--- config.mk ---
export PLATFORM = ihp-sg13g2
export DESIGN_NAME = ex_stage_flat
export DESIGN_NICKNAME = d
export VERILOG_FILES = /design/src/rtl/ex_stage_if.sv /design/src/rtl/ex_stage.sv /design/src/flat_wrapper.sv
export SDC_FILE = /design/constraint.sdc
export NUM_CORES = 1
export LEC_CHECK = 0
export ABC_AREA = 1
export BUFFER_PORTS_ARGS = -buffer_cell sg13g2_buf_2
export CAP_MARGIN = 20
export CORE_ASPECT_RATIO = 0.6
export CORE_MARGIN = 20
export CORE_UTILIZATION = 36
export CTS_CLUSTER_SIZE = 6
export DETAILED_ROUTE_END_ITERATION = 16
export GPL_ROUTABILITY_DRIVEN = 0
export PLACE_DENSITY = 0.59
export SLEW_MARGIN = 20
export SYNTH_ARGS = -nofsm -noshare
export SYNTH_HDL_FRONTEND = slang
export SYNTH_SLANG_ARGS = --single-unit
--- constraint.sdc ---
create_clock -name clk -period 8.4 [get_ports clk]
set_input_delay 0.42 -clock clk [delete_from_list [all_inputs] [get_ports clk]]
set_output_delay 0.42 -clock clk [all_outputs]
set_load 0.05 [all_outputs]
--- src/rtl/ex_stage_if.sv ---
// ex_stage_if: ID/EX operand bundle, forwarding sources, flush, EX/MEM output
// register handshake and the redirect toward fetch.
//   master: the upstream/downstream environment (drives id_*, *_fwd_*, flush, mem_ready)
//   slave : ex_stage (drives ex_ready, mem_*, redirect_*)
interface ex_stage_if;
    logic        id_valid;
    logic        ex_ready;
    logic [31:0] id_pc;
    logic [4:0]  id_rs1_addr;
    logic [4:0]  id_rs2_addr;
    logic [31:0] id_rs1_data;
    logic [31:0] id_rs2_data;
    logic [31:0] id_imm;
    logic [3:0]  id_alu_op;
    logic        id_src_a_pc;
    logic        id_src_b_imm;
    logic [4:0]  id_rd_addr;
    logic        id_rd_we;
    logic        id_is_branch;
    logic        id_is_jal;
    logic        id_is_jalr;
    logic [2:0]  id_funct3;
    logic        mem_fwd_we;
    logic [4:0]  mem_fwd_rd;
    logic [31:0] mem_fwd_data;
    logic        wb_fwd_we;
    logic [4:0]  wb_fwd_rd;
    logic [31:0] wb_fwd_data;
    logic        flush;
    logic        mem_valid;
    logic        mem_ready;
    logic [31:0] mem_result;
    logic [31:0] mem_rs2_data;
    logic [4:0]  mem_rd_addr;
    logic        mem_rd_we;
    logic [31:0] mem_pc;
    logic        redirect_valid;
    logic [31:0] redirect_pc;

    modport master (
        output id_valid, id_pc, id_rs1_addr, id_rs2_addr, id_rs1_data, id_rs2_data,
               id_imm, id_alu_op, id_src_a_pc, id_src_b_imm, id_rd_addr, id_rd_we,
               id_is_branch, id_is_jal, id_is_jalr, id_funct3,
               mem_fwd_we, mem_fwd_rd, mem_fwd_data, wb_fwd_we, wb_fwd_rd, wb_fwd_data,
               flush, mem_ready,
        input  ex_ready, mem_valid, mem_result, mem_rs2_data, mem_rd_addr, mem_rd_we,
               mem_pc, redirect_valid, redirect_pc
    );

    modport slave (
        input  id_valid, id_pc, id_rs1_addr, id_rs2_addr, id_rs1_data, id_rs2_data,
               id_imm, id_alu_op, id_src_a_pc, id_src_b_imm, id_rd_addr, id_rd_we,
               id_is_branch, id_is_jal, id_is_jalr, id_funct3,
               mem_fwd_we, mem_fwd_rd, mem_fwd_data, wb_fwd_we, wb_fwd_rd, wb_fwd_data,
               flush, mem_ready,
        output ex_ready, mem_valid, mem_result, mem_rs2_data, mem_rd_addr, mem_rd_we,
               mem_pc, redirect_valid, redirect_pc
    );
endinterface

--- src/rtl/ex_stage.sv ---
// alu_int: RV32I integer ALU.
//   op     in  4   ADD 0000, SUB 1000, SLL 0001, SLT 0010, SLTU 0011, XOR 0100,
//                  SRL 0101, SRA 1101, OR 0110, AND 0111 (other codes give 0)
//   a, b   in  32  operands
//   result out 32
//
// ex_stage: RV32I execute stage. Forwards operands from MEM/WB, runs alu_int,
// resolves branches/jumps and registers the result into the EX/MEM output
// register behind a valid/ready handshake. A taken transfer produces a
// registered one-cycle redirect pulse.
//   clk  in  clock, rising edge
//   rst  in  asynchronous active-high reset
//   bus  slave modport of ex_stage_if (ID/EX inputs, forwarding, flush,
//        EX/MEM output register, redirect)
module alu_int (
    input  logic [3:0]  op,
    input  logic [31:0] a,
    input  logic [31:0] b,
    output logic [31:0] result
);
    always_comb begin
        result = '0;
        case (op)
            4'b0000: result = a + b;
            4'b1000: result = a - b;
            4'b0001: result = a << b[4:0];
            4'b0010: result = {31'b0, $signed(a) < $signed(b)};
            4'b0011: result = {31'b0, a < b};
            4'b0100: result = a ^ b;
            4'b0101: result = a >> b[4:0];
            4'b1101: result = $signed(a) >>> b[4:0];
            4'b0110: result = a | b;
            4'b0111: result = a & b;
            default: result = '0;
        endcase
    end
endmodule

module ex_stage #(
    parameter logic [31:0] RESET_PC = 32'h0000_0000
) (
    input logic       clk,
    input logic       rst,
    ex_stage_if.slave bus
);
    logic [31:0] rs1_fwd, rs2_fwd, op_a, op_b, alu_res, target;
    logic        br_cond, taken, accept, load;

    logic        mem_valid_q, mem_valid_d;
    logic [31:0] mem_result_q, mem_result_d;
    logic [31:0] mem_rs2_data_q, mem_rs2_data_d;
    logic [4:0]  mem_rd_addr_q, mem_rd_addr_d;
    logic        mem_rd_we_q, mem_rd_we_d;
    logic [31:0] mem_pc_q, mem_pc_d;
    logic        redirect_valid_q, redirect_valid_d;
    logic [31:0] redirect_pc_q, redirect_pc_d;

    // MEM wins over WB; x0 is never forwarded.
    function automatic logic [31:0] fwd_sel(
        input logic [4:0]  idx,
        input logic [31:0] rf_data,
        input logic        m_we,
        input logic [4:0]  m_rd,
        input logic [31:0] m_data,
        input logic        w_we,
        input logic [4:0]  w_rd,
        input logic [31:0] w_data
    );
        if (idx != 5'd0 && m_we && m_rd == idx) begin
            return m_data;
        end else if (idx != 5'd0 && w_we && w_rd == idx) begin
            return w_data;
        end
        return rf_data;
    endfunction

    assign rs1_fwd = fwd_sel(bus.id_rs1_addr, bus.id_rs1_data, bus.mem_fwd_we, bus.mem_fwd_rd,
                             bus.mem_fwd_data, bus.wb_fwd_we, bus.wb_fwd_rd, bus.wb_fwd_data);
    assign rs2_fwd = fwd_sel(bus.id_rs2_addr, bus.id_rs2_data, bus.mem_fwd_we, bus.mem_fwd_rd,
                             bus.mem_fwd_data, bus.wb_fwd_we, bus.wb_fwd_rd, bus.wb_fwd_data);

    assign op_a = bus.id_src_a_pc  ? bus.id_pc  : rs1_fwd;
    assign op_b = bus.id_src_b_imm ? bus.id_imm : rs2_fwd;

    alu_int u_alu (
        .op     (bus.id_alu_op),
        .a      (op_a),
        .b      (op_b),
        .result (alu_res)
    );

    // Branch comparator is separate from the ALU so id_alu_op is irrelevant here.
    always_comb begin
        br_cond = 1'b0;
        case (bus.id_funct3)
            3'b000:  br_cond = rs1_fwd == rs2_fwd;
            3'b001:  br_cond = rs1_fwd != rs2_fwd;
            3'b100:  br_cond = $signed(rs1_fwd) <  $signed(rs2_fwd);
            3'b101:  br_cond = $signed(rs1_fwd) >= $signed(rs2_fwd);
            3'b110:  br_cond = rs1_fwd <  rs2_fwd;
            3'b111:  br_cond = rs1_fwd >= rs2_fwd;
            default: br_cond = 1'b0;
        endcase
    end

    assign taken  = (bus.id_is_branch && br_cond) || bus.id_is_jal || bus.id_is_jalr;
    assign target = bus.id_is_jalr ? ((rs1_fwd + bus.id_imm) & ~32'h1)
                                   : (bus.id_pc + bus.id_imm);

    assign bus.ex_ready = !mem_valid_q || bus.mem_ready;
    assign accept       = bus.id_valid && bus.ex_ready;
    // While a redirect is pending the presented instruction is wrong-path:
    // it is consumed but never loaded.
    assign load         = accept && !redirect_valid_q && !bus.flush;

    always_comb begin
        mem_valid_d      = mem_valid_q;
        mem_result_d     = mem_result_q;
        mem_rs2_data_d   = mem_rs2_data_q;
        mem_rd_addr_d    = mem_rd_addr_q;
        mem_rd_we_d      = mem_rd_we_q;
        mem_pc_d         = mem_pc_q;
        redirect_valid_d = 1'b0;
        redirect_pc_d    = redirect_pc_q;
        if (bus.flush) begin
            mem_valid_d = 1'b0;
        end else if (load) begin
            mem_valid_d    = 1'b1;
            mem_result_d   = (bus.id_is_jal || bus.id_is_jalr) ? bus.id_pc + 32'd4 : alu_res;
            mem_rs2_data_d = rs2_fwd;
            mem_rd_addr_d  = bus.id_rd_addr;
            mem_rd_we_d    = bus.id_rd_we && !bus.id_is_branch;
            mem_pc_d       = bus.id_pc;
            if (taken) begin
                redirect_valid_d = 1'b1;
                redirect_pc_d    = target;
            end
        end else if (bus.mem_ready) begin
            mem_valid_d = 1'b0;
        end
    end

    always_ff @(posedge clk or posedge rst) begin
        if (rst) begin
            mem_valid_q      <= 1'b0;
            mem_result_q     <= '0;
            mem_rs2_data_q   <= '0;
            mem_rd_addr_q    <= '0;
            mem_rd_we_q      <= 1'b0;
            mem_pc_q         <= RESET_PC;
            redirect_valid_q <= 1'b0;
            redirect_pc_q    <= RESET_PC;
        end else begin
            mem_valid_q      <= mem_valid_d;
            mem_result_q     <= mem_result_d;
            mem_rs2_data_q   <= mem_rs2_data_d;
            mem_rd_addr_q    <= mem_rd_addr_d;
            mem_rd_we_q      <= mem_rd_we_d;
            mem_pc_q         <= mem_pc_d;
            redirect_valid_q <= redirect_valid_d;
            redirect_pc_q    <= redirect_pc_d;
        end
    end

    assign bus.mem_valid      = mem_valid_q;
    assign bus.mem_result     = mem_result_q;
    assign bus.mem_rs2_data   = mem_rs2_data_q;
    assign bus.mem_rd_addr    = mem_rd_addr_q;
    assign bus.mem_rd_we      = mem_rd_we_q;
    assign bus.mem_pc         = mem_pc_q;
    assign bus.redirect_valid = redirect_valid_q;
    assign bus.redirect_pc    = redirect_pc_q;
endmodule

--- src/flat_wrapper.sv ---
// flat-port wrapper written by rule: the top's interface ports become plain ports
module ex_stage_flat 
#(
    parameter logic [31:0] RESET_PC = 32'h0000_0000
)
  (clk, rst, bus_id_valid, bus_id_pc, bus_id_rs1_addr, bus_id_rs2_addr, bus_id_rs1_data, bus_id_rs2_data, bus_id_imm, bus_id_alu_op, bus_id_src_a_pc, bus_id_src_b_imm, bus_id_rd_addr, bus_id_rd_we, bus_id_is_branch, bus_id_is_jal, bus_id_is_jalr, bus_id_funct3, bus_mem_fwd_we, bus_mem_fwd_rd, bus_mem_fwd_data, bus_wb_fwd_we, bus_wb_fwd_rd, bus_wb_fwd_data, bus_flush, bus_mem_ready, bus_ex_ready, bus_mem_valid, bus_mem_result, bus_mem_rs2_data, bus_mem_rd_addr, bus_mem_rd_we, bus_mem_pc, bus_redirect_valid, bus_redirect_pc);
  ex_stage_if bus_i ();
  input logic clk;
  input logic rst;
  input wire logic [$bits(bus_i.id_valid)-1:0] bus_id_valid;
  input wire logic [$bits(bus_i.id_pc)-1:0] bus_id_pc;
  input wire logic [$bits(bus_i.id_rs1_addr)-1:0] bus_id_rs1_addr;
  input wire logic [$bits(bus_i.id_rs2_addr)-1:0] bus_id_rs2_addr;
  input wire logic [$bits(bus_i.id_rs1_data)-1:0] bus_id_rs1_data;
  input wire logic [$bits(bus_i.id_rs2_data)-1:0] bus_id_rs2_data;
  input wire logic [$bits(bus_i.id_imm)-1:0] bus_id_imm;
  input wire logic [$bits(bus_i.id_alu_op)-1:0] bus_id_alu_op;
  input wire logic [$bits(bus_i.id_src_a_pc)-1:0] bus_id_src_a_pc;
  input wire logic [$bits(bus_i.id_src_b_imm)-1:0] bus_id_src_b_imm;
  input wire logic [$bits(bus_i.id_rd_addr)-1:0] bus_id_rd_addr;
  input wire logic [$bits(bus_i.id_rd_we)-1:0] bus_id_rd_we;
  input wire logic [$bits(bus_i.id_is_branch)-1:0] bus_id_is_branch;
  input wire logic [$bits(bus_i.id_is_jal)-1:0] bus_id_is_jal;
  input wire logic [$bits(bus_i.id_is_jalr)-1:0] bus_id_is_jalr;
  input wire logic [$bits(bus_i.id_funct3)-1:0] bus_id_funct3;
  input wire logic [$bits(bus_i.mem_fwd_we)-1:0] bus_mem_fwd_we;
  input wire logic [$bits(bus_i.mem_fwd_rd)-1:0] bus_mem_fwd_rd;
  input wire logic [$bits(bus_i.mem_fwd_data)-1:0] bus_mem_fwd_data;
  input wire logic [$bits(bus_i.wb_fwd_we)-1:0] bus_wb_fwd_we;
  input wire logic [$bits(bus_i.wb_fwd_rd)-1:0] bus_wb_fwd_rd;
  input wire logic [$bits(bus_i.wb_fwd_data)-1:0] bus_wb_fwd_data;
  input wire logic [$bits(bus_i.flush)-1:0] bus_flush;
  input wire logic [$bits(bus_i.mem_ready)-1:0] bus_mem_ready;
  output wire logic [$bits(bus_i.ex_ready)-1:0] bus_ex_ready;
  output wire logic [$bits(bus_i.mem_valid)-1:0] bus_mem_valid;
  output wire logic [$bits(bus_i.mem_result)-1:0] bus_mem_result;
  output wire logic [$bits(bus_i.mem_rs2_data)-1:0] bus_mem_rs2_data;
  output wire logic [$bits(bus_i.mem_rd_addr)-1:0] bus_mem_rd_addr;
  output wire logic [$bits(bus_i.mem_rd_we)-1:0] bus_mem_rd_we;
  output wire logic [$bits(bus_i.mem_pc)-1:0] bus_mem_pc;
  output wire logic [$bits(bus_i.redirect_valid)-1:0] bus_redirect_valid;
  output wire logic [$bits(bus_i.redirect_pc)-1:0] bus_redirect_pc;
  assign bus_i.id_valid = bus_id_valid;
  assign bus_i.id_pc = bus_id_pc;
  assign bus_i.id_rs1_addr = bus_id_rs1_addr;
  assign bus_i.id_rs2_addr = bus_id_rs2_addr;
  assign bus_i.id_rs1_data = bus_id_rs1_data;
  assign bus_i.id_rs2_data = bus_id_rs2_data;
  assign bus_i.id_imm = bus_id_imm;
  assign bus_i.id_alu_op = bus_id_alu_op;
  assign bus_i.id_src_a_pc = bus_id_src_a_pc;
  assign bus_i.id_src_b_imm = bus_id_src_b_imm;
  assign bus_i.id_rd_addr = bus_id_rd_addr;
  assign bus_i.id_rd_we = bus_id_rd_we;
  assign bus_i.id_is_branch = bus_id_is_branch;
  assign bus_i.id_is_jal = bus_id_is_jal;
  assign bus_i.id_is_jalr = bus_id_is_jalr;
  assign bus_i.id_funct3 = bus_id_funct3;
  assign bus_i.mem_fwd_we = bus_mem_fwd_we;
  assign bus_i.mem_fwd_rd = bus_mem_fwd_rd;
  assign bus_i.mem_fwd_data = bus_mem_fwd_data;
  assign bus_i.wb_fwd_we = bus_wb_fwd_we;
  assign bus_i.wb_fwd_rd = bus_wb_fwd_rd;
  assign bus_i.wb_fwd_data = bus_wb_fwd_data;
  assign bus_i.flush = bus_flush;
  assign bus_i.mem_ready = bus_mem_ready;
  assign bus_ex_ready = bus_i.ex_ready;
  assign bus_mem_valid = bus_i.mem_valid;
  assign bus_mem_result = bus_i.mem_result;
  assign bus_mem_rs2_data = bus_i.mem_rs2_data;
  assign bus_mem_rd_addr = bus_i.mem_rd_addr;
  assign bus_mem_rd_we = bus_i.mem_rd_we;
  assign bus_mem_pc = bus_i.mem_pc;
  assign bus_redirect_valid = bus_i.redirect_valid;
  assign bus_redirect_pc = bus_i.redirect_pc;
  ex_stage #(.RESET_PC(RESET_PC)) u_core (.clk(clk), .rst(rst), .bus(bus_i));
endmodule
--- ihp-sg13g2_excerpts/config.mk ---
# Excerpt of ihp-sg13g2/config.mk
# The design's config.mk overrides what is set with ?=.
export DONT_USE_CELLS += \
sg13g2_lgcp_1 \
sg13g2_sighold \
sg13g2_slgcp_1 \
sg13g2_dfrbp_2
export IO_PLACER_V ?= Metal2
export IO_PLACER_H ?= Metal3
export MIN_ROUTING_LAYER    ?= Metal2
export MAX_ROUTING_LAYER    ?= Metal5
--- ihp-sg13g2_excerpts/tech.lef ---
# Excerpt of ihp-sg13g2/lef/sg13g2_tech.lef
LAYER Metal2
  TYPE ROUTING ;
  DIRECTION VERTICAL ;
  PITCH 0.48 ;
  WIDTH 0.20 ;
END Metal2
LAYER Metal3
  TYPE ROUTING ;
  DIRECTION HORIZONTAL ;
  PITCH 0.42 ;
  WIDTH 0.20 ;
END Metal3
LAYER Metal4
  TYPE ROUTING ;
  DIRECTION VERTICAL ;
  PITCH 0.48 ;
  WIDTH 0.20 ;
END Metal4
LAYER Metal5
  TYPE ROUTING ;
  DIRECTION HORIZONTAL ;
  PITCH 0.42 ;
  WIDTH 0.20 ;
END Metal5
# Excerpt of ihp-sg13g2/lef/sg13g2_stdcell.lef
SITE CoreSite
  CLASS CORE ;
  SIZE 0.48 BY 3.78 ;
END CoreSite
--- ihp-sg13g2_excerpts/setRC.tcl ---
# Excerpt of ihp-sg13g2/setRC.tcl
# Resistance in kohm and capacitance in pF, per um of wire. Final timing uses extracted values instead.
set_layer_rc -layer Metal2 -resistance 2.53519E-03 -capacitance 1.69121E-04
set_layer_rc -layer Metal3 -resistance 1.54329E-03 -capacitance 1.82832E-04
set_layer_rc -layer Metal4 -resistance 6.31424E-04 -capacitance 1.66454E-04
set_layer_rc -layer Metal5 -resistance 6.84051E-04 -capacitance 8.57431E-05
set_wire_rc -signal -resistance 2.07259E-03 -capacitance 1.73072E-04
set_wire_rc -clock -resistance 2.48603E-03 -capacitance 1.44812E-04
--- ihp-sg13g2_excerpts/cells.lib ---
/* Excerpt of the cell library that the flow read, with its values unchanged. It holds, for a
   selection of cell families, the type with the most total area after synthesis of run 1. It also
   covers part of the worst setup path after synthesis of run 1. Delay tables are given for some
   arcs of that path, cut to the rows and columns near its slews and loads. Everything else is left
   out. */
/* ihp-sg13g2/lib/sg13g2_stdcell_typ_1p20V_25C.lib */
library (sg13g2_stdcell_typ_1p20V_25C) {
  delay_model : table_lookup;
  capacitive_load_unit (1,pf);
  leakage_power_unit : "1pW";
  time_unit : "1ns";
  voltage_unit : "1V";
  nom_temperature : 25;
  nom_voltage : 1.2;
  operating_conditions (sg13g2_stdcell_typ_1p20V_25C) {
    process : 1;
    temperature : 25;
    voltage : 1.2;
  }
  lu_table_template (TIMING_DELAY_7x7ds1) {
    variable_1 : input_net_transition;
    variable_2 : total_output_net_capacitance;
  }
  cell (sg13g2_a21oi_1) {
    area : 9.072;
    cell_leakage_power : 114.477;
    pin (Y) {
      direction : "output";
      function : "!((A1*A2)+B1)";
    }
    pin (A1) {
      direction : "input";
      capacitance : 0.00301392;
      rise_capacitance : 0.00298592;
      fall_capacitance : 0.00304192;
    }
    pin (A2) {
      direction : "input";
      capacitance : 0.00304949;
      rise_capacitance : 0.00309582;
      fall_capacitance : 0.00300316;
    }
    pin (B1) {
      direction : "input";
      capacitance : 0.00287829;
      rise_capacitance : 0.0029488;
      fall_capacitance : 0.00280779;
    }
  }
  cell (sg13g2_buf_4) {
    area : 14.5152;
    pin (X) {
      direction : "output";
      function : "A";
      timing () {
        related_pin : "A";
        timing_sense : positive_unate;
        timing_type : combinational;
        cell_fall (TIMING_DELAY_7x7ds1) {
          index_1 ("0.0186, 0.0966");
          index_2 ("0.001, 0.0936");
          values ( \
            "0.0624446, 0.126646", \
            "0.0998451, 0.165055" \
          );
        }
      }
    }
    pin (A) {
      direction : "input";
      capacitance : 0.00370215;
      rise_capacitance : 0.0038592;
      fall_capacitance : 0.00354511;
    }
  }
  cell (sg13g2_dfrbpq_1) {
    area : 48.9888;
    cell_leakage_power : 510.516;
    pin (Q) {
      direction : "output";
      function : "IQ";
    }
    pin (CLK) {
      direction : "input";
      capacitance : 0.00276968;
      rise_capacitance : 0.00296935;
      fall_capacitance : 0.00253673;
    }
    pin (D) {
      direction : "input";
      capacitance : 0.00141962;
      rise_capacitance : 0.00140953;
      fall_capacitance : 0.00142972;
    }
    pin (RESET_B) {
      direction : "input";
      capacitance : 0.00508666;
      rise_capacitance : 0.00509659;
      fall_capacitance : 0.00507838;
    }
    ff (IQ,IQN) {
      clear : "RESET_B'";
      clocked_on : "CLK";
      next_state : "D";
    }
  }
  cell (sg13g2_inv_8) {
    area : 18.144;
    pin (Y) {
      direction : "output";
      function : "!(A)";
      timing () {
        related_pin : "A";
        timing_sense : negative_unate;
        timing_type : combinational;
        cell_rise (TIMING_DELAY_7x7ds1) {
          index_1 ("0.0186, 0.0966");
          index_2 ("0.001, 0.1872");
          values ( \
            "0.0163317, 0.0846279", \
            "0.0300496, 0.127015" \
          );
        }
      }
    }
    pin (A) {
      direction : "input";
      capacitance : 0.0224507;
      rise_capacitance : 0.0228521;
      fall_capacitance : 0.0220493;
    }
  }
  cell (sg13g2_nand2_1) {
    area : 7.2576;
    cell_leakage_power : 81.2456;
    pin (Y) {
      direction : "output";
      function : "!(A*B)";
    }
    pin (A) {
      direction : "input";
      capacitance : 0.00288593;
      rise_capacitance : 0.00292764;
      fall_capacitance : 0.00284422;
    }
    pin (B) {
      direction : "input";
      capacitance : 0.00297812;
      rise_capacitance : 0.00309603;
      fall_capacitance : 0.0028602;
    }
  }
  cell (sg13g2_nand3_1) {
    area : 9.072;
    pin (Y) {
      direction : "output";
      function : "!(A*B*C)";
      timing () {
        related_pin : "A";
        timing_sense : negative_unate;
        timing_type : combinational;
        cell_fall (TIMING_DELAY_7x7ds1) {
          index_1 ("0.0186, 0.0966");
          index_2 ("0.001, 0.0234, 0.039");
          values ( \
            "0.0439296, 0.180243, 0.273306", \
            "0.0694206, 0.217081, 0.310674" \
          );
        }
      }
    }
    pin (A) {
      direction : "input";
      capacitance : 0.00287977;
      rise_capacitance : 0.00291574;
      fall_capacitance : 0.0028438;
    }
    pin (B) {
      direction : "input";
      capacitance : 0.00300949;
      rise_capacitance : 0.00311491;
      fall_capacitance : 0.00290407;
    }
    pin (C) {
      direction : "input";
      capacitance : 0.00297917;
      rise_capacitance : 0.00310025;
      fall_capacitance : 0.00285809;
    }
  }
  cell (sg13g2_nor2_1) {
    area : 7.2576;
    cell_leakage_power : 82.9235;
    pin (Y) {
      direction : "output";
      function : "!(A+B)";
    }
    pin (A) {
      direction : "input";
      capacitance : 0.00304068;
      rise_capacitance : 0.00301218;
      fall_capacitance : 0.00306918;
    }
    pin (B) {
      direction : "input";
      capacitance : 0.00291906;
      rise_capacitance : 0.00299277;
      fall_capacitance : 0.00284534;
    }
  }
  cell (sg13g2_nor2_2) {
    area : 10.8864;
    pin (Y) {
      direction : "output";
      function : "!(A+B)";
      timing () {
        related_pin : "A";
        timing_sense : negative_unate;
        timing_type : combinational;
        cell_rise (TIMING_DELAY_7x7ds1) {
          index_1 ("0.0186, 0.0966, 0.174");
          index_2 ("0.001, 0.0234, 0.039");
          values ( \
            "0.0393946, 0.106203, 0.15156", \
            "0.0627281, 0.136898, 0.183051", \
            "0.0745904, 0.16073, 0.209575" \
          );
        }
      }
    }
    pin (A) {
      direction : "input";
      capacitance : 0.00580332;
      rise_capacitance : 0.0057576;
      fall_capacitance : 0.00584904;
    }
    pin (B) {
      direction : "input";
      capacitance : 0.00560432;
      rise_capacitance : 0.00575112;
      fall_capacitance : 0.00545751;
    }
  }
  cell (sg13g2_o21ai_1) {
    area : 9.072;
    cell_leakage_power : 126.64;
    pin (Y) {
      direction : "output";
      function : "!((A1+A2)*B1)";
    }
    pin (A1) {
      direction : "input";
      capacitance : 0.00337155;
      rise_capacitance : 0.00346418;
      fall_capacitance : 0.00327892;
    }
    pin (A2) {
      direction : "input";
      capacitance : 0.0033406;
      rise_capacitance : 0.00352754;
      fall_capacitance : 0.00315366;
    }
    pin (B1) {
      direction : "input";
      capacitance : 0.00320963;
      rise_capacitance : 0.00329962;
      fall_capacitance : 0.00311964;
    }
  }
  cell (sg13g2_xnor2_1) {
    area : 14.5152;
    pin (Y) {
      direction : "output";
      function : "!(A^B)";
      timing () {
        related_pin : "A";
        timing_sense : non_unate;
        timing_type : combinational;
        cell_rise (TIMING_DELAY_7x7ds1) {
          index_1 ("0.0186, 0.0966");
          index_2 ("0.001, 0.0234");
          values ( \
            "0.0543961, 0.186415", \
            "0.0819378, 0.218583" \
          );
        }
      }
    }
    pin (A) {
      direction : "input";
      capacitance : 0.00562179;
      rise_capacitance : 0.00565498;
      fall_capacitance : 0.0055886;
    }
    pin (B) {
      direction : "input";
      capacitance : 0.00508831;
      rise_capacitance : 0.00510961;
      fall_capacitance : 0.00506701;
    }
  }
}
* Word level (Yosys, flattened, before mapping) *
Cells that the tools add are included.

word-level totals
  register bits after elaboration = 136
  RAM bits = 0
  memory bits (read-only) = 0
  bits of input ports = 237
  output and inout bits = 137
  memories kept = 0
  bits in latches = 0

cells by class
  reduce and logical (&&, ||, !) cells = 28
  muxes and demuxes = 22
  add/sub/neg operators = 5
  equality and inequality tests = 20
  bitwise operators = 4
  shift-type cells = 3
  multiply operators = 0
  magnitude comparators = 6
  div/mod/pow operators = 0

operator list
  operator                                                                number
  32-bit 2-to-1 mux                                                       10
  32-bit one-hot mux with 10 select lines                                 1
  32-bit < comparator                                                     4
  32-bit adder                                                            3
  32-bit greater-or-equal comparator                                      2
  32-bit by 3-bit adder with 32-bit output (second input constant)        1
  32-bit AND                                                              1
  32-bit equality test                                                    1
  32-bit != test                                                          1
  32-bit OR                                                               1
  32-bit by 5-bit << shifter with 32-bit output                           1
  32-bit by 5-bit right shift with 32-bit output                          1
  32-bit by 5-bit >>> shifter with 32-bit output                          1
  32-bit subtractor                                                       1
  32-bit bitwise XOR                                                      1
  5-bit equality test                                                     4
  4-bit by 3-bit equality test with 1-bit output (second input constant)  4
  1-bit logical AND                                                       13
  3-bit equality test (second input constant)                             4
  1-bit 2-to-1 mux                                                        10
  5-bit nonzero test                                                      2
  4-bit by 2-bit equality test with 1-bit output (second input constant)  2
  4-bit equality test (second input constant)                             2
  1-bit one-hot mux with 6 select lines                                   1
  10 further kinds                                                        16

* Longest topological paths before layout *
Gate-level depths: netlist of run 1.

  depth after elaboration = 14
  depth in mapped cells = 59
  depth with buffers taken out = 56

* Hierarchy *
A second synthesis of run 1 with hierarchy kept.

unflattened totals
  cells, all modules = 3,393
  area, all modules = 35,104.2 um^2

modules (own cells, without submodules)
  module    area each (um^2)  times used  cells an instance
  ex_stage  22,899.7          1           1,973
  alu_int   12,204.5          1           1,420

* Least setup slack after synthesis of run 1 *
Ideal clock, no wire load.

  kind = input to register
  from = input port bus_id_rs1_addr[4]
  to = register u_core.redirect_pc_q[30] (netlist: u_core.bus.redirect_pc[30])
  stages on the path = 47
  required time = 8.278 ns
  arrival = 3.580 ns
  slack = 4.698 ns
  setup time = 0.122 ns
  cells stage by stage = buf_8 > xnor2_1 > nand2_2 > nor2_2 > nand2_2 > buf_8 > inv_8 > nor2_2 > buf_8 > nand2_1 > nand3_1 > buf_4 > inv_4 > nor2_2 > nor2_2 > nand2_2 > nand3_1 > nand3_1 > (+11 left out) > nand3_1 > nand2_2 > nand3_1 > nand2_2 > nand3_1 > nand2_2 > nand3_1 > nand2_2 > nand3_1 > nand2_2 > nand3_1 > nand2_2 > nand3_1 > nand2_2 > nand2_2 > xnor2_1 > nand2_2 > a21oi_2

between the ends
  longest elaborated chain between the ends = 12

RTL lines
  item                                                        line                            source
  start, declared                                             flat_wrapper.sv:12              input wire logic [$bits(bus_i.id_rs1_addr)-1:0] bus_id_rs1_addr;
  5-bit nonzero test                                          ex_stage.sv:69, ex_stage.sv:71
  1-bit logical AND (2 in series)                             ex_stage.sv:71                  end else if (idx != 5'd0 && w_we && w_rd == idx) begin
  1-bit 2-to-1 mux                                            ex_stage.sv:71
  1-bit 2-to-1 mux                                            ex_stage.sv:69                  if (idx != 5'd0 && m_we && m_rd == idx) begin
  32-bit 2-to-1 mux (*)                                       ex_stage.sv:74                  return rf_data;
  32-bit greater-or-equal comparator (tied with other cells)  ex_stage.sv:101                 3'b111: br_cond = rs1_fwd >= rs2_fwd;
  1-bit one-hot mux with 6 select lines                       ex_stage.sv:95                  case (bus.id_funct3)
  1-bit logical AND                                           ex_stage.sv:106                 assign taken = (bus.id_is_branch && br_cond) || bus.id_is_jal || bus.id_is_jalr;
  1-bit logical OR (2 in series)                              ex_stage.sv:106
  3-bit AND reduction (no source line)                        -
  end signal, assigned                                        ex_stage.sv:161                 redirect_pc_q <= redirect_pc_d;
  end, declared                                               ex_stage.sv:56                  logic [31:0] redirect_pc_q, redirect_pc_d;

Every way passes the cells marked *; elsewhere a longest branch is shown, timed or not.
A chain may end at the register's enable or synchronous reset.

* Worst setup path in the final report of run 1 *
  from = input port bus_id_rs2_addr[4]
  to = register u_core.mem_result_q[31] (netlist: u_core.bus.mem_result[31])

between the ends
  longest elaborated chain between the ends = 10

RTL lines
  item                                         line                            source
  start, declared                              flat_wrapper.sv:13              input wire logic [$bits(bus_i.id_rs2_addr)-1:0] bus_id_rs2_addr;
  5-bit nonzero test                           ex_stage.sv:69, ex_stage.sv:71
  1-bit logical AND (2 in series)              ex_stage.sv:71
  1-bit 2-to-1 mux                             ex_stage.sv:71
  1-bit 2-to-1 mux                             ex_stage.sv:69
  32-bit 2-to-1 mux (*)                        ex_stage.sv:74
  32-bit 2-to-1 mux (*)                        ex_stage.sv:83                  assign op_b = bus.id_src_b_imm ? bus.id_imm : rs2_fwd;
  32-bit subtractor (tied with other cells)    ex_stage.sv:25                  4'b1000: result = a - b;
  32-bit one-hot mux with 10 select lines (*)  ex_stage.sv:23                  case (op)
  32-bit 2-to-1 mux (*)                        ex_stage.sv:129                 mem_result_d = (bus.id_is_jal || bus.id_is_jalr) ? bus.id_pc + 32'd4 : alu_res;
  end signal, assigned                         ex_stage.sv:155                 mem_result_q <= mem_result_d;
  end, declared                                ex_stage.sv:50                  logic [31:0] mem_result_q, mem_result_d;

Marks and branches as above.

* The excerpt's cells in the synthesized netlist of run 1 *
cells by type
  library cell      number  area (um^2)
  dfrbpq_1          136     6,662.5
  nand2_1           563     4,086.0
  nor2_1            474     3,440.1
  a21oi_1           306     2,776.0
  o21ai_1           260     2,358.7
  nand3_1           219     1,986.8
  nor2_2            36      391.9
  xnor2_1           27      391.9
  buf_4             8       116.1
  inv_8             2       36.3
  other types (29)  1,274   12,593.0
  total             3,305   34,839.4

* Cell delays on the worst setup path before layout of run 1 *
Ideal clock, no wire load.

start of the path
  kind = input to register
  input arrival = 0.4200 ns

arcs
  library cell    pins     edges         slew at the input (ns)  load (pF)  arc delay (ns)
  buf_8           A -> X   fall -> fall  0.0000                  0.0164     0.0596
  xnor2_1         A -> Y   fall -> rise  0.0212                  0.0057     0.0829
  nand2_2         A -> Y   rise -> fall  0.0770                  0.0058     0.0557
  nor2_2          A -> Y   fall -> rise  0.0406                  0.0115     0.0783
  nand2_2         A -> Y   rise -> fall  0.0677                  0.0084     0.0594
  buf_8           A -> X   fall -> fall  0.0459                  0.0557     0.0954
  inv_8           A -> Y   fall -> rise  0.0369                  0.0270     0.0300
  nor2_2          A -> Y   rise -> fall  0.0246                  0.0084     0.0350
  buf_8           A -> X   fall -> fall  0.0277                  0.0433     0.0823
  nand2_1         A -> Y   fall -> rise  0.0319                  0.0029     0.0321
  nand3_1         A -> Y   rise -> fall  0.0248                  0.0036     0.0615
  buf_4           A -> X   fall -> fall  0.0562                  0.0250     0.0973
  (+23 left out)  -        -             -                       -          -
  nand3_1         A -> Y   rise -> fall  0.0373                  0.0084     0.0958
  nand2_2         A -> Y   fall -> rise  0.0948                  0.0059     0.0482
  nand3_1         A -> Y   rise -> fall  0.0374                  0.0084     0.0958
  nand2_2         A -> Y   fall -> rise  0.0948                  0.0059     0.0482
  nand3_1         A -> Y   rise -> fall  0.0374                  0.0084     0.0958
  nand2_2         A -> Y   fall -> rise  0.0948                  0.0059     0.0482
  nand3_1         A -> Y   rise -> fall  0.0373                  0.0084     0.0958
  nand2_2         A -> Y   fall -> rise  0.0984                  0.0057     0.0485
  nand2_2         A -> Y   rise -> fall  0.0376                  0.0051     0.0422
  xnor2_1         B -> Y   fall -> rise  0.0314                  0.0057     0.0799
  nand2_2         A -> Y   rise -> fall  0.0813                  0.0060     0.0573
  a21oi_2         A2 -> Y  fall -> rise  0.0417                  0.0014     0.0604

at the end point
  arrival = 3.5802 ns
  required time = 8.2778 ns
  slack = 4.6976 ns

==> reports/metrics.csv, run 1 <==
metric;value;unit
run status;finished, violations left;
failing checks;max-fanout violations;
die height;281;um
WP data required;8600;ps
maxcap violations;0;
share of the synthesized area in the top cell type;19.1;%
sequential-to-total area share from yosys stat;19.1;%
Multi-input gate area;22600;um2
Total Power;3.44;mW
Pins Over Slew Limit;0;
final setup margin;3790;ps
fmax;0.217;GHz
Vias;23600;
Cell Area, Synth;34800;um2
number of vias per cell;6.34;
Worst VDD drop;2810;uV
Worst Path Arrival;4810;ps
Initial Util;36.5;%
top post-synthesis cells by count;nand2_1, nor2_1, inv_1, a21oi_1, o21ai_1;
#FFs+latches synth;136;
Final min period;4610;ps
Worst-Skew Late Latency;310;ps
area of the die;124000;um2
R2R depth;11;
hold endpoint;u_core.bus.mem_valid;
Syn Nets;3542;
skew final;12.2;ps
pins over their fanout limit;1;
Leakage;3670;nW
core box area;95600;um2
grt ovf;0;
# resized after CTS;0;
Crit path largest cell delay;300;ps
setup_tns;0;ps
CP most frequent cell;nand2_2;
CTS clk-pin slew, worst paths;20;ps
largest area contributor in the netlist;dfrbpq_1;
min-delay src;bus_flush;
total setup buffers inserted after CTS;0;
Antenna Nets Post-Route;0;
worst slew pin tran;622;ps
Port Buffers;373;
CP bufs+invs;5;
Hold Path Stages;2;
family with the most delay on the worst path;simple AND/OR/NAND/NOR gates;
routed wire length;123000;um
post-route cell area;39000;um2
clk buf depth;3;
GRT Util Overall;12.4;%
vias in the first global route;23400;
DRT Pass-1 Iters;5;
post-DR wirelength/cell;33.1;um
HP Class;in -> reg;
Slew HR;75.2;%
diodes inserted;0;
hold_buf cts;0;
r2r endpoint;u_core.bus.mem_result[1];
period utilization;54.9;%
H-tree depth;5;
Slowest cell on crit path;nand2_2;
prevailing post-synth register cell;dfrbpq_1;
unrepaired setup endpoints after global routing;false;
Ys Warns;1;
crit path capture type;register;
R2R Setup Slk;5970;ps
I/O pins;374;
number of buffers created by CTS;49;
# fillers;6518;
Yosys cell types;39;
Final Setup Violations;0;
synthesis-to-finish area growth;11.9;%
# rows;63;
most frequent cell after synthesis;nand2_1;
Well Taps;0;
placed inst area;36700;um2
Startpoint Class;input port;
Worst Path Max Fanout;8;
First DRT Iteration DRCs;1672;
Clock Tree Root;buf_16;
Setup WS pre-CTS;3510;ps
Synth Area per Inst;10.5;um2
crit path kind;in -> reg;
residual DRC count;0;
share of layout cells above drive strength 1;18.1;%
Post-DP HPWL;107000;um
sequential cell area;6660;um2
clk sinks;136;
TritonCTS clock tree;built;
initial antenna violation count;0;
Synth area leaders;dfrbpq_1, nand2_1, nor2_1;
first-pass GRT wire length;174000;um
die width;442;um
P per Cell Area;88.3;nW/um2
Synth Instances;3305;
Final #Nets;3953;
final hold vios;0;
Critical R2R Launch;u_core.bus.redirect_valid;
largest net degree at the start of global routing;17;
## through the flow
step	cells	utilization, %	hold slack (ps)
after CTS	3722	40.8	155
after floorplan	3305	-	414
after detailed placement	3665	38.4	280
after global placement	3665	38.4	283
after global routing	3722	40.8	157
final	3722	40.8	236
## flip-flops by register name (all words and copies together) (netlist names)
register,cells
u_core.bus.mem_valid,1
u_core.bus.redirect_valid,1
u_core.bus.redirect_pc,32
u_core.bus.mem_rd_we,1
u_core.bus.mem_result,32
u_core.bus.mem_rs2_data,32
u_core.bus.mem_rd_addr,5
u_core.bus.mem_pc,32
## kinds of logic (layout without fill, tap and decap cells)
kind of cell              Yosys count  in the layout  synth area share, %
and+or+nand+nor                  1707           1707                 41.0
AOI/OAI and AO/OA                 728            728                 20.6
buffers and inverters             666           1083                 16.1
DFF                               136            136                 19.1
xor gates and xnor gates           40             40                 1.67
muxes                              28             28                 1.47
## cell type report
class	instances	area share, %
Inverter	457	6.89
Clock inverter	8	0.112
Sequential cell	136	17.1
Multi-Input combinational cell	2503	57.9
Timing Repair Buffer	569	12.3
Clock buffer	49	5.70
## power by group
| group | total, mW | switching [mW] | internal (mW) |
|---|---|---|---|
| sequential | 1.09 | 0.0485 | 1.04 |
| clock | 1.17 | 0.323 | 0.847 |
| combinational | 1.18 | 0.825 | 0.353 |
| total | 3.44 | 1.20 | 2.24 |
## metal layers
layer   share of wire [%]  global-route usage [%]  routed length [um]  vias to the layer above
Metal5                2.0                   0.861                2450                        -
Metal4                5.1                   0.117                6320                       86
Metal3                 50                    23.2               62200                      910
Metal2                 42                    25.5               52300                    11000
Metal1                  -                       -                   -                    11600
## how the worst max path moves through the flow
stage	startpoint	to	slack (ps)	cells past startpoint
3_5_place_dp	bus_id_rs2_addr[0]	u_core.bus.mem_result[0]	3510	53
5_1_grt	bus_id_rs2_addr[0]	u_core.bus.mem_result[0]	3440	53
3_3_place_gp	bus_id_rs2_addr[3]	u_core.bus.mem_result[0]	3600	53
2_1_floorplan	bus_id_rs1_addr[4]	u_core.bus.redirect_pc[30]	4700	47
6_report	bus_id_rs2_addr[4]	u_core.bus.mem_result[31]	3790	53
4_1_cts	bus_id_rs2_addr[0]	u_core.bus.mem_result[0]	3870	53
## cells in the final DEF (no fill, tap or decap), types with 2 or more instances in the layout
master    Yosys  layout
mux2_1       26      26
nand2b_1     50      50
nor3_2        4       4
a21o_1       30      30
nor2b_2       6       6
buf_2         9     373
buf_16       13      49
nand4_1      34      34
buf_1       127     196
inv_4        17      17
inv_2        28      28
nand3_1     219     219
a22oi_1      67      67
nor3_1       23      23
nand3b_1     50      50
xor2_1       13      13
and2_1       24      24
and3_1        2       2
nor2b_1      57      57
nand2_1     563     563
inv_8         2       2
nor4_1       16      16
mux2_2        2       2
a21oi_1     306     306
inv_1       409     417
dfrbpq_1    136     136
a21oi_2      11      11
or2_1         2       2
nand2b_2      2       2
nor2_2       36      36
nor2_1      474     474
a221oi_1     54      54
xnor2_1      27      27
o21ai_1     260     260
nand2_2     144     144
No activity file was read; power rests on OpenSTA's default activity.
==> inputs of run 2 (changes only) <==
PLACE_DENSITY = 0.61   (was 0.59)
clock period = 3.86 ns   (was 8.4 ns; I/O delays follow)
==> run 2 against run 1 <==
The run still ends with max-fanout violations unresolved. Critical path depth shrank 9. Highest routed layer unchanged. Sequential power is 120% higher. Worst hold slack got worse by 160 ps. Largest power group unchanged. Count of clock-buffer cells in the layout stayed put. Critical endpoint is now u_core.bus.redirect_pc[30]. Sequential share of layout area is 1.1 points lower. Non-clock buffer count grew 318. Via count up 4.5%. Core utilization up 2.9 points.
==> reports/metrics.csv, run 2 (synthesis gave the netlist of run 1 again) <==
metric;value;unit;change
run status;finished, violations left;;unchanged
failing checks;max-fanout violations;;unchanged
Clock Tree Root;buf_16;;unchanged
residual DRC count;0;;unchanged
maxcap violations;0;;unchanged
worst slew pin tran;578;ps;was 622 ps
crit path capture type;register;;unchanged
vias in the first global route;24800;;was 23400
Slew HR;76.9;%;was 75.2%
die width;442;um;unchanged
clk buf depth;3;;unchanged
synthesis-to-finish area growth;19.8;%;was 11.9%
Leakage;3510;nW;was 3670 nW
number of buffers created by CTS;49;;unchanged
pins over their fanout limit;1;;unchanged
Worst Path Max Fanout;4;;was 8
Final Setup Violations;0;;unchanged
most frequent cells in the layout;nand2_1, buf_1, nor2_1;;was nand2_1, nor2_1, inv_1
area of the die;124000;um2;unchanged
GRT Util Overall;12.6;%;was 12.4%
HP Class;in -> reg;;unchanged
Fin Hold WS;74.3;ps;was 236 ps
WL Metal4;7440;um;was 6320 um
Well Taps;0;;unchanged
routed wire length;125000;um;was 123000 um
TritonCTS clock tree;built;;unchanged
diodes inserted;0;;unchanged
Comb pwr share;35.6;%;was 34.2%
First DRT Iteration DRCs;1581;;was 1672
clock share of power;33.5;%;was 34.1%
largest net degree at the start of global routing;17;;unchanged
I/O pins;374;;unchanged
die height;281;um;unchanged
grt ovf;0;;unchanged
CP most frequent cell;nand2_2;;unchanged
P_sw;2.67;mW;was 1.20 mW
commonest non-fill, non-tap cell in the layout;nand2_1;;unchanged
Pins Over Slew Limit;0;;unchanged
post-DR wirelength/cell;30.9;um;was 33.1 um
CTS clk-pin slew, worst paths;20;ps;about the same
Final min period;3680;ps;
Final #Nets;4271;;was 3953
share of layout cells above drive strength 1;17.9;%;was 18.1%
Vias;24700;;was 23600
crit path kind;in -> reg;;unchanged
Total Power;7.65;mW;was 3.44 mW
WP data required;4050;ps;was 8600 ps
Initial Util;36.5;%;unchanged
unrepaired setup endpoints after global routing;true;;was false
number of vias per cell;6.11;;was 6.34
Post-DP HPWL;108000;um;was 107000 um
Reg power frac;31.0;%;was 31.7%
first-pass GRT wire length;179000;um;was 174000 um
DRT Pass-1 Iters;5;;unchanged
# rows;63;;unchanged
fin util;43.7;%;was 40.8%
H-tree depth;5;;unchanged
Worst-Skew Late Latency;300;ps;was 310 ps
Crit path largest cell delay;150;ps;was 300 ps
Worst Path Arrival;3870;ps;was 4810 ps
Metal3 wire len;62200;um;unchanged
Metal2 WL;52300;um;about the same
period utilization;95.3;%;
Slowest cell on crit path;o21ai_1;;was nand2_2
Port Buffers;373;;unchanged
Antenna Nets Post-Route;0;;unchanged
skew final;6.77;ps;was 12.2 ps
initial antenna violation count;0;;unchanged
final hold vios;0;;unchanged
Startpoint Class;input port;;unchanged
# fillers;6428;;was 6518
fmax;0.272;GHz;
clk sinks;136;;unchanged
P per Cell Area;183;nW/um2;was 88.3 nW/um2
Worst VDD drop;3000;uV;was 2810 uV
Switching Fraction;34.9;%;was 34.8%
core box area;95600;um2;unchanged
Pint;4.98;mW;was 2.24 mW
## run 2: path summary, 6_finish.rpt
| path | start | to | slack, ps | cells after the start |
|---|---|---|---|---|
| worst max-delay path | bus_wb_fwd_rd[1] | u_core.bus.redirect_pc[30] | 180 | 44 |
| worst min-delay path | bus_id_rd_we | u_core.bus.mem_rd_we | 70 | 3 |
| worst max register to register | u_core.bus.redirect_valid | u_core.bus.mem_rs2_data[29] | 1610 | 10 |
| worst min register to register | u_core.bus.mem_pc[13] | u_core.bus.mem_pc[13] | 280 | 2 |
| max in group asynchronous | rst | u_core.bus.mem_pc[30] | 2560 | 6 |
| min in group asynchronous | rst | u_core.bus.mem_result[15] | 350 | 3 |
## run 2: layer usage
metal | track usage, % | vias to the layer above | part of all wire, %
Metal3 | 23.6 | 965 | 50
Metal1 | - | 12200 | -
Metal2 | 25.5 | 11300 | 42
Metal4 | 0.590 | 132 | 6.0
Metal5 | 0.774 | - | 2.3
## run 2: layout make-up
type | count | area [um2] | area share (%)
Multi-Input combinational cell | 2503 | 22700 | 54.3
Timing Repair Buffer | 887 | 7450 | 17.8
Sequential cell | 136 | 6660 | 16.0
Inverter | 457 | 2700 | 6.46
Clock buffer | 49 | 2220 | 5.33
Clock inverter | 8 | 43.5 | 0.104
## run 2: power by group through the flow
| stage | Combinational, mW | Sequential, mW | Clock, mW |
|---|---|---|---|
| 3_5_place_dp | 2.63 | 2.38 | 0 |
| 2_1_floorplan | 1.30 | 2.85 | 0 |
| 5_1_grt | 2.91 | 2.39 | 2.64 |
| 4_1_cts | 2.65 | 2.37 | 2.56 |
| 3_3_place_gp | 2.62 | 2.38 | 0 |
| 6_report | 2.72 | 2.37 | 2.56 |
## run 2: per-stage QoR
step	instances	setup WS, ps	setup TNS (ps)	area, um2
floorplan	3305	385	0	34800
global placement	3957	-53.9	-54.0	39000
detailed placement	3957	-194	-627	39000
CTS	4015	159	0	41200
global route	4040	-74.4	-178	41700
finish	4040	181	0	41700
## run 2: repair_timing
item / 4_1_cts / 5_1_grt
setup endpoints to repair: 0 / 13
hold buffers: 1 / 0
resized for setup: 0 / 41
setup buffers: 0 / 26
hold endpoints to repair: 1 / 0
## run 2: critical path: cells and delay by family
kind	cells	cell delay [ps]
and+or+nand+nor	37	3030
AOI/OAI and AO/OA	3	360
buffers and inverters	3	180
xor gates and xnor gates	1	90
